### src/rtl/user_tree_pkg.sv
// Shared types and widths for the field-tree walker and its depth stack.
package user_tree_pkg;

    localparam int unsigned ID_W          = 8;
    localparam int unsigned DATA_W        = 16;
    localparam int unsigned MAX_NODES     = 64;
    localparam int unsigned IDX_W         = $clog2(MAX_NODES);
    localparam int unsigned CNT_W         = IDX_W + 1;
    localparam int unsigned MAX_DEPTH_DEF = 8;

    typedef struct packed {
        logic [ID_W-1:0]   field_id;
        logic              is_msg;
        logic [IDX_W-1:0]  first_child;
        logic [CNT_W-1:0]  num_child;
        logic [DATA_W-1:0] payload;
    } node_entry_t;

    typedef enum logic [1:0] {
        ERR_OK        = 2'd0,
        ERR_NOT_FOUND = 2'd1,
        ERR_OVERFLOW  = 2'd2,
        ERR_UNDERFLOW = 2'd3
    } tree_err_e;

    typedef enum logic [1:0] {
        ST_IDLE   = 2'd0,
        ST_SEARCH = 2'd1,
        ST_EMIT   = 2'd2
    } walker_state_e;

endpackage

### src/rtl/node_tree_stack.sv
// LIFO of parent node indices; top is a combinational read of the newest entry.
module node_tree_stack #(
    parameter int unsigned DEPTH   = 8,
    parameter int unsigned W       = 6,
    parameter int unsigned DEPTH_W = $clog2(DEPTH + 1)
) (
    input  logic               clk,
    input  logic               rst_n,
    input  logic               push,
    input  logic               pop,
    input  logic [W-1:0]       push_data,
    output logic [W-1:0]       top,
    output logic [DEPTH_W-1:0] depth,
    output logic               full,
    output logic               empty
);

    localparam int unsigned AW = (DEPTH > 1) ? $clog2(DEPTH) : 1;

    logic [W-1:0] mem [DEPTH];

    assign full  = (depth == DEPTH_W'(DEPTH));
    assign empty = (depth == '0);
    assign top   = empty ? '0 : mem[AW'(depth - DEPTH_W'(1))];

    always_ff @(posedge clk) begin
        if (!rst_n) begin
            depth <= '0;
        end else if (push && !full) begin
            depth <= depth + DEPTH_W'(1);
        end else if (pop && !empty) begin
            depth <= depth - DEPTH_W'(1);
        end
    end

    // Entries need no reset: only slots below depth are ever read.
    always_ff @(posedge clk) begin
        if (push && !full) begin
            mem[AW'(depth)] <= push_data;
        end
    end

endmodule

### src/rtl/node_tree_walker.sv
// Walks a run-time-loaded field tree, one output beat per accepted field beat.
// Optional NODE_TREE_ERR_CNT_EN adds a saturating error-beat counter (err_cnt_o).
module node_tree_walker
    import user_tree_pkg::*;
#(
    parameter  int unsigned MAX_DEPTH = MAX_DEPTH_DEF,
    localparam int unsigned DEPTH_W   = $clog2(MAX_DEPTH + 1)
) (
    input  logic               clk_i,
    input  logic               reset_i,
    input  logic [ID_W-1:0]    field_id_i,
    input  logic               field_end_i,
    input  logic               field_id_valid,
    output logic               field_id_rdy,
    output logic               node_valid,
    input  logic               node_rdy,
    output logic [IDX_W-1:0]   node_idx_o,
    output logic [ID_W-1:0]    node_id_o,
    output logic [DATA_W-1:0]  node_data_o,
    output logic [DEPTH_W-1:0] node_depth_o,
    output logic               node_is_msg_o,
    output logic               node_is_end_o,
    output logic [1:0]         node_err_o,
    input  logic               cfg_we,
    input  logic [IDX_W-1:0]   cfg_addr,
    input  node_entry_t        cfg_wdata,
    output logic               cfg_rdy
`ifdef NODE_TREE_ERR_CNT_EN
    ,
    output logic [15:0]        err_cnt_o
`endif
);

    walker_state_e      state;
    logic               idle_q;
    node_entry_t        node_tbl [MAX_NODES];
    logic [IDX_W-1:0]   base_q;
    logic [CNT_W-1:0]   off_q;
    logic [CNT_W-1:0]   cnt_q;
    logic [ID_W-1:0]    id_q;

    logic [IDX_W-1:0]   stk_top;
    logic [DEPTH_W-1:0] stk_depth;
    logic               stk_full;
    logic               stk_empty;
    logic               hs;

    logic [IDX_W-1:0]   par_addr;
    logic [IDX_W-1:0]   child_addr;
    logic [ID_W-1:0]    child_id;
    logic               child_msg;
    logic [DATA_W-1:0]  child_payload;

    assign field_id_rdy = idle_q;
    assign cfg_rdy      = idle_q;
    assign hs           = (state == ST_EMIT) && node_valid && node_rdy;

    // Child index wraps naturally in IDX_W bits.
    assign par_addr      = stk_empty ? '0 : stk_top;
    assign child_addr    = base_q + off_q[IDX_W-1:0];
    assign child_id      = node_tbl[child_addr].field_id;
    assign child_msg     = node_tbl[child_addr].is_msg;
    assign child_payload = node_tbl[child_addr].payload;

    node_tree_stack #(
        .DEPTH   (MAX_DEPTH),
        .W       (IDX_W),
        .DEPTH_W (DEPTH_W)
    ) u_stack (
        .clk       (clk_i),
        .rst_n     (reset_i),
        .push      (hs && node_is_msg_o),
        .pop       (hs && node_is_end_o),
        .push_data (node_idx_o),
        .top       (stk_top),
        .depth     (stk_depth),
        .full      (stk_full),
        .empty     (stk_empty)
    );

    always_ff @(posedge clk_i) begin
        if (!reset_i) begin
            state         <= ST_IDLE;
            idle_q        <= 1'b1;
            base_q        <= '0;
            off_q         <= '0;
            cnt_q         <= '0;
            id_q          <= '0;
            node_valid    <= 1'b0;
            node_idx_o    <= '0;
            node_id_o     <= '0;
            node_data_o   <= '0;
            node_depth_o  <= '0;
            node_is_msg_o <= 1'b0;
            node_is_end_o <= 1'b0;
            node_err_o    <= ERR_OK;
            for (int i = 0; i < int'(MAX_NODES); i++) begin
                node_tbl[i] <= '0;
            end
        end else begin
            if (cfg_we && idle_q) begin
                node_tbl[cfg_addr] <= cfg_wdata;
            end
            case (state)
                ST_IDLE: begin
                    if (field_id_valid) begin
                        idle_q <= 1'b0;
                        id_q   <= field_id_i;
                        if (field_end_i) begin
                            // End beats bypass the search; the pop commits on handshake.
                            state         <= ST_EMIT;
                            node_valid    <= 1'b1;
                            node_id_o     <= field_id_i;
                            node_idx_o    <= '0;
                            node_data_o   <= '0;
                            node_is_msg_o <= 1'b0;
                            if (stk_empty) begin
                                node_is_end_o <= 1'b0;
                                node_err_o    <= ERR_UNDERFLOW;
                                node_depth_o  <= stk_depth;
                            end else begin
                                node_is_end_o <= 1'b1;
                                node_err_o    <= ERR_OK;
                                node_depth_o  <= stk_depth - DEPTH_W'(1);
                            end
                        end else begin
                            state  <= ST_SEARCH;
                            base_q <= node_tbl[par_addr].first_child;
                            cnt_q  <= node_tbl[par_addr].num_child;
                            off_q  <= '0;
                        end
                    end
                end
                ST_SEARCH: begin
                    if (off_q == cnt_q) begin
                        state         <= ST_EMIT;
                        node_valid    <= 1'b1;
                        node_id_o     <= id_q;
                        node_idx_o    <= '0;
                        node_data_o   <= '0;
                        node_is_msg_o <= 1'b0;
                        node_is_end_o <= 1'b0;
                        node_err_o    <= ERR_NOT_FOUND;
                        node_depth_o  <= stk_depth;
                    end else if (child_id == id_q) begin
                        state         <= ST_EMIT;
                        node_valid    <= 1'b1;
                        node_id_o     <= id_q;
                        node_is_end_o <= 1'b0;
                        if (child_msg && stk_full) begin
                            node_idx_o    <= '0;
                            node_data_o   <= '0;
                            node_is_msg_o <= 1'b0;
                            node_err_o    <= ERR_OVERFLOW;
                            node_depth_o  <= stk_depth;
                        end else begin
                            node_idx_o    <= child_addr;
                            node_data_o   <= child_payload;
                            node_is_msg_o <= child_msg;
                            node_err_o    <= ERR_OK;
                            node_depth_o  <= stk_depth + DEPTH_W'(child_msg);
                        end
                    end else begin
                        off_q <= off_q + CNT_W'(1);
                    end
                end
                ST_EMIT: begin
                    if (node_rdy) begin
                        state      <= ST_IDLE;
                        idle_q     <= 1'b1;
                        node_valid <= 1'b0;
                    end
                end
                default: begin
                    state  <= ST_IDLE;
                    idle_q <= 1'b1;
                end
            endcase
        end
    end

`ifdef NODE_TREE_ERR_CNT_EN
    always_ff @(posedge clk_i) begin
        if (!reset_i) begin
            err_cnt_o <= '0;
        end else if (hs && (node_err_o != ERR_OK) && (err_cnt_o != 16'hFFFF)) begin
            err_cnt_o <= err_cnt_o + 16'd1;
        end
    end
`endif

endmodule

### config.mk
export PLATFORM = asap7
export DESIGN_NAME = node_tree_walker
export DESIGN_NICKNAME = d
export VERILOG_FILES = /design/src/rtl/user_tree_pkg.sv /design/src/rtl/node_tree_stack.sv /design/src/rtl/node_tree_walker.sv
export SDC_FILE = /design/constraint.sdc
export NUM_CORES = 2
export LEC_CHECK = 0
export BUFFER_PORTS_ARGS = -buffer_cell BUFx2_ASAP7_75t_R
export CELL_PAD_IN_SITES_DETAIL_PLACEMENT = 0
export CELL_PAD_IN_SITES_GLOBAL_PLACEMENT = 1
export CORE_UTILIZATION = 54
export CORNER = TC
export CTS_CLUSTER_SIZE = 8
export DETAILED_ROUTE_END_ITERATION = 8
export PLACE_DENSITY = 0.85
export SETUP_SLACK_MARGIN = 30.0
export SLEW_MARGIN = 20
export SYNTH_ARGS = -nofsm -noshare
export SYNTH_HDL_FRONTEND = slang
export SYNTH_SLANG_ARGS = --single-unit
### constraint.sdc
# times in ps, capacitances in fF
create_clock -name clk_i -period 1680 [get_ports clk_i]
set_clock_uncertainty 5 [all_clocks]
set_input_delay 84 -clock clk_i [delete_from_list [all_inputs] [get_ports clk_i]]
set_output_delay 84 -clock clk_i [all_outputs]
set_load 0.5 [all_outputs]
After elaboration in Yosys (flattened, before gate mapping) --
Memories as Yosys holds them, arrays and structs flattened. A register that Yosys moved wholly into a read port is not among the register bits. Index checks and enable logic that the tools add are counted.
Cells by class: add/subtract/negate cells 5, equality and inequality tests 12, multiplexer cells 75, bitwise gates (word level) 2, reductions and logical operators 24
Operator list (count):
- $mux 16 | 5
- $mux 6 | 7
- $mux 38 | 1
- $reduce_or 38->1 | 1
- $mux 4 | 8
- $mux 8 | 4
- $pmux 16 s2 | 1
- $mux 7 | 4
- $mux 1 | 24
- $mux 2 | 11
- $pmux 8 s2 | 1
- $pmux 7 s2 | 1
- $ne 2x2->1 const B | 6
- $pmux 6 s2 | 1
- $reduce_and 5->1 | 2
- $reduce_and 3->1 | 3
- $eq 8x8->1 | 1
- $logic_and 1x1->1 | 8
- $pmux 4 s2 | 1
- $add 7x1->7 const B | 1
- $eq 7x7->1 | 1
- $add 6x6->6 | 1
- $pmux 1 s3 | 2
- $pmux 2 s3 | 1
- 17 further kinds | 22
Storage, ports and cells: bits in registers 61, bits in writable memories 2480, memories kept 2
Memories:
- node_tbl | depth 64, width 38, rd ports 2, clocked after Yosys merged registers in 1, write ports 64, RTL line node_tree_walker.sv:36 | node_entry_t node_tbl [MAX_NODES];
- u_stack.mem | depth 8, width 6, rd ports 1, clocked after Yosys merged registers in 0, write ports 1, RTL line node_tree_stack.sv:20 | logic [W-1:0] mem [DEPTH];

Depth between registers and ports, before layout --
depth after elaboration 7, mapped depth 20, depth with buffers taken out 14

By module --
Synthesis repeated with hierarchy kept, for this count alone.
Second synthesis, totals: cell total of the unflattened synthesis 15892, area total of the unflattened synthesis 1820.648 um^2
Modules (own cells, without submodules):
- node_tree_walker | times used 1, cells each 15594, area an instance 1782.463 um^2
- node_tree_stack | times used 1, cells each 298, area an instance 38.185 um^2

Worst setup path before layout --
No wires, ideal clock.
path kind reg2reg, start point register off_q[0], end point register node_idx_o[2], setup time 17.1 ps, arrival 640.7 ps, setup slack 1017.2 ps, stages on the path, launching flop included 18, period minus slack after synthesis 662.8 ps, cell sequence DFFHQNx1 > BUFx4f > NOR2x1 > FAx1 > BUFx2 > BUFx3 > BUFx2 > NAND2x1 > OAI22x1 > OR3x1 > AO221x1 > OR3x1 > OA211x2 > OR5x1 > OAI21x1 > BUFx6f > AND5x1 > AO21x2
On the way: longest elaborated chain between the ends 7, elaborated cells on any way between the ends 11, classes of those cells 1 x add/sub; 3 x eq/ne; 4 x mux; 2 x reduce/logical; 1 x memory
Ends and longest elaborated chain:
- from (decl) | RTL line node_tree_walker.sv:38 | logic [CNT_W-1:0] off_q;
- from (signal assigned) | RTL line node_tree_walker.sv:164 | off_q <= off_q + CNT_W'(1);
- $add 6x6->6 | RTL line node_tree_walker.sv:60 | assign child_addr = base_q + off_q[IDX_W-1:0];
- $mem_v2 64x38
- $logic_and 1x1->1 | RTL line node_tree_walker.sv:150 | if (child_msg && stk_full) begin
- $mux 6 | RTL line node_tree_walker.sv:150
- $mux 6 | RTL line node_tree_walker.sv:145 | end else if (child_id == id_q) begin
- $mux 6 | RTL line node_tree_walker.sv:135 | if (off_q == cnt_q) begin
- $pmux 6 s2 | RTL line node_tree_walker.sv:104 | case (state)
- to (signal assigned) | RTL line node_tree_walker.sv:157 | node_idx_o <= child_addr;
- to (decl) | RTL line node_tree_walker.sv:17 | output logic [IDX_W-1:0] node_idx_o,
Several ways; a longest one is shown, not always the timed one. The select of a mux whose other input is x is not followed. A chain may end at the register's enable or synchronous reset.

Worst setup path in the final report --
start point register off_q[0], end point register state[0]
On the way: longest elaborated chain between the ends 5, elaborated cells on any way between the ends 8, classes of those cells 1 x add/sub; 3 x eq/ne; 2 x mux; 1 x reduce/logical; 1 x memory
Ends and longest elaborated chain:
- $add 6x6->6 | RTL line node_tree_walker.sv:60
- $mem_v2 64x38
- $eq 8x8->1 | RTL line node_tree_walker.sv:145
- $ne 3x3->1 (no line)
- $reduce_and 3->1 (no line)
- to (signal assigned) | RTL line node_tree_walker.sv:136 | state <= ST_EMIT;
- to (signal assigned) | RTL line node_tree_walker.sv:146 | state <= ST_EMIT;
- to (signal assigned) | RTL line node_tree_walker.sv:169 | state <= ST_IDLE;
- to (decl) | RTL line node_tree_walker.sv:34 | walker_state_e state;
Several ways; a longest one is shown, not always the timed one.

==> results.cfg <==
[status]
status = finished, violations left
violations = slew limit

[clock_tree]
cts_tree = done
cts_buffers = 357
cts_buffer_depth = 4
cts_resized = 0
hold_buffers = 55
clkTransAtPathRegs_ps = 11
cts.sinks = 2554
clkLatencyLatePin_ps = 135
cts_setup_buffers = 0
htree_levels = 5
clock-root-buffer = BUFx16f

[detailed_routing]
dr_total_vias = 143000
wirelength_mm = 54.5
antenna_left = 0
wl_per_cell_um = 3.47
via_per_inst = 9.10
first_iter_violations = 4854
drt-pass1-iter-count = 6
drc = 0

[sta]
period_share_pct = 66.4
max_slew_margin_pct = -4.02
max_freq_mhz = 897
hold_viol = 0
fin_tns_setup_ps = 0
grt_setup_unrepaired = no
worst_slack_ps = 565
fin_crit_ps = 1115
slew_violations = 29
worst_pin_slew_ps = 333
setup-violations-final = 0

[worst_setup_path]
r2r_end = state[0]$_SDFFE_PN0P_
critical_path_class = flop to flop
rr_worst_depth = 20
crit_arrival_ps = 1232
cp-start-kind = flop
setup.worst_path.end_class = flop
reg2reg_from = off_q[0]$_SDFFE_PN0P_
critPathMaxFanout = 81
rrSetupSlack_ps = 565
required_ps = 1796

[place]
globalplace.congestion = 0.602
placed_cells = 15300
dp_worst_setup_slack_ps = 571
numPortBuffers = 98
dp_hpwl_mm = 29.0
placed_area_um2 = 1760

[final_layout]
antenna_cells = 0
design_area_um2 = 1930
fin_cells = 15700
drive_gt1_share_pct = 17.7
fin_nets = 15100
n_fill_cell = 17500
area_delta_synth_final_pct = 5.55

[yosys]
synth_area_um2 = 1830
synth_ff_type = DFFHQNx1
ys_seq_area_share_pct = 40.7
syn_area_per_cell_um2 = 0.115
yosysWarnings = 1
synthCells = 16000
synthArstFlopShare_pct = 0
synthesis.nets = 16000
yosys-top-cells-area = DFFHQNx1 41%, AO21x1 15%, AND3x1 12%
synth_seq_cells = 2554
synth_top_area_share_pct = 40.7
ys_types = 40
synth_top_area_cell = DFFHQNx1
synth_common_cells = 3140 x AO21x1, 2581 x AND3x1, 2554 x DFFHQNx1
yosysMostFrequentCell = AO21x1

[pwr]
clock_power_share_pct = 57.0
switching_share_pct = 20.4
combPwrFrac_pct = 7.4
p_leak_nw = 2090
p_int_mw = 4.11
p_sw_mw = 1.06
p_seq_share_pct = 35.7
p_per_area_nw_per_um2 = 2670
peakVddDrop_uv = 1760

[global_routing]
globalRoutem3Util_pct = 33.4
top_usage_layer = M2
grt_pass1_wl_mm = 75.9
use_m2_pct = 41.7
grt_max_degree = 185
grt_usage_pct = 17.1
grt_overflow = 0
use_m4_pct = 5.99
grt_pass1_vias = 117000

[floorplan]
die_height_um = 60.2
design.die.area_um2 = 3630
ios = 99
num_rows = 215
initial_utilization_pct = 54.2
die_w_um = 60.2
core_um2 = 3380

[flow_run]
drv_cap = 0

[worst_hold_path]
hold_depth = 2
min_from = cfg_wdata[17]
min_path_type = input pin to flop
holdPathEnd = node_tbl[32][17]$_SDFFCE_PN0P_
[metal layers]
metal  share of wire [%]  vias up  wire [um]
M7                     0        -          0
M1                     -    50800          -
M6                 0.090        0         49
M3                    46    12700      25100
M5                   2.5       36       1390
M2                    34    78500      18800
M4                    17     1080       9240
[power by group through the flow]
| stage | Clock [mW] | Sequential (mW) | Combinational [mW] |
|---|---|---|---|
| 6_report | 2.94 | 1.84 | 0.380 |
| 5_1_grt | 3.01 | 1.84 | 0.389 |
| 4_1_cts | 2.94 | 1.84 | 0.365 |
| 3_5_place_dp | 0 | 1.89 | 0.361 |
| 3_3_place_gp | 0 | 1.89 | 0.361 |
| 2_1_floorplan | 0 | 1.88 | 0.310 |
[sequential cells by signal, summed over array words and instances, names as in the netlist]
register,flops
state,2
node_tbl,2432
base_q,6
cfg_rdy,1
node_is_end_o,1
node_id_o,8
node_idx_o,6
node_data_o,16
node_err_o,2
node_valid,1
id_q,8
u_stack.mem,48
node_depth_o,4
cnt_q,7
u_stack.depth,4
off_q,7
node_is_msg_o,1
[worst max path at each step]
stage                                            end  slack (ps)                   from
after floorplan           node_idx_o[2]$_SDFFE_PN0P_        1017  off_q[0]$_SDFFE_PN0P_
after global placement    node_idx_o[3]$_SDFFE_PN0P_         572  off_q[0]$_SDFFE_PN0P_
after detailed placement  node_idx_o[3]$_SDFFE_PN0P_         571  off_q[0]$_SDFFE_PN0P_
after CTS                 node_err_o[1]$_SDFFE_PN0P_         562  off_q[0]$_SDFFE_PN0P_
after global routing           state[0]$_SDFFE_PN0P_         543  off_q[0]$_SDFFE_PN0P_
final                          state[0]$_SDFFE_PN0P_         565  off_q[0]$_SDFFE_PN0P_
[through the flow]
step	hold WS (ps)	total power [mW]	utilization [%]
after global routing	7.82	5.24	57.2
after CTS	0.0173	5.14	56.9
final	12.0	5.17	57.2
after floorplan	51.4	2.19	-
after detailed placement	56.0	2.25	52.1
after global placement	55.8	2.25	52.0
[critical path: stages, from the launching register on]
cell and delay, ps:
DFFHQNx1 87, NOR2x1 27, FAx1 58, BUFx3 71, BUFx3 114, BUFx6f 62, BUFx3 98, NAND2x1 21
OA211x2 44, OR3x1 29, AO33x2 45, OR3x1 35, OA21x2 22, XNOR2x1 21, OR5x1 54, OAI21x1 80
BUFx3 65, OAI21x1 23, BUFx2 24, AND3x1 15, BUFx2 19
[placed cells by master, fill, tap and decap left out, drive strengths merged, types with 74 or more instances in the layout]
| master | n |
|---|---|
| AO21 | 3168 |
| AND3 | 2581 |
| DFFHQN | 2554 |
| INV | 2550 |
| OA211 | 940 |
| NAND2 | 828 |
| BUF | 763 |
| AND2 | 597 |
| OR3 | 385 |
| OR2 | 145 |
| OA21 | 104 |
| AO221 | 94 |
| NOR2 | 74 |
[cell families (layout without fill, tap and decap cells)]
logic type / after synthesis / count (layout) / synth area share (%)
compound gates: 4457 / 4457 / 23.7
xor+xnor: 33 / 33 / 0.293
fa+ha+maj: 5 / 5 / 0.0398
buf+inv: 4188 / 3318 / 12.7
flops: 2554 / 2554 / 40.7
simple gates: 4715 / 4715 / 22.6
[area by class of cell]
type | count | area (um^2) | share of cell area (%)
clock buffer | 367 | 157 | 8.10
clock inverter | 17 | 3.66 | 0.189
inverter | 2538 | 111 | 5.74
multi-input combinational | 9210 | 854 | 44.2
sequential | 2554 | 745 | 38.5
tap | 647 | 18.9 | 0.976
timing repair buffer | 396 | 44.4 | 2.29
Note: power is estimated with default switching activity, not from simulation.
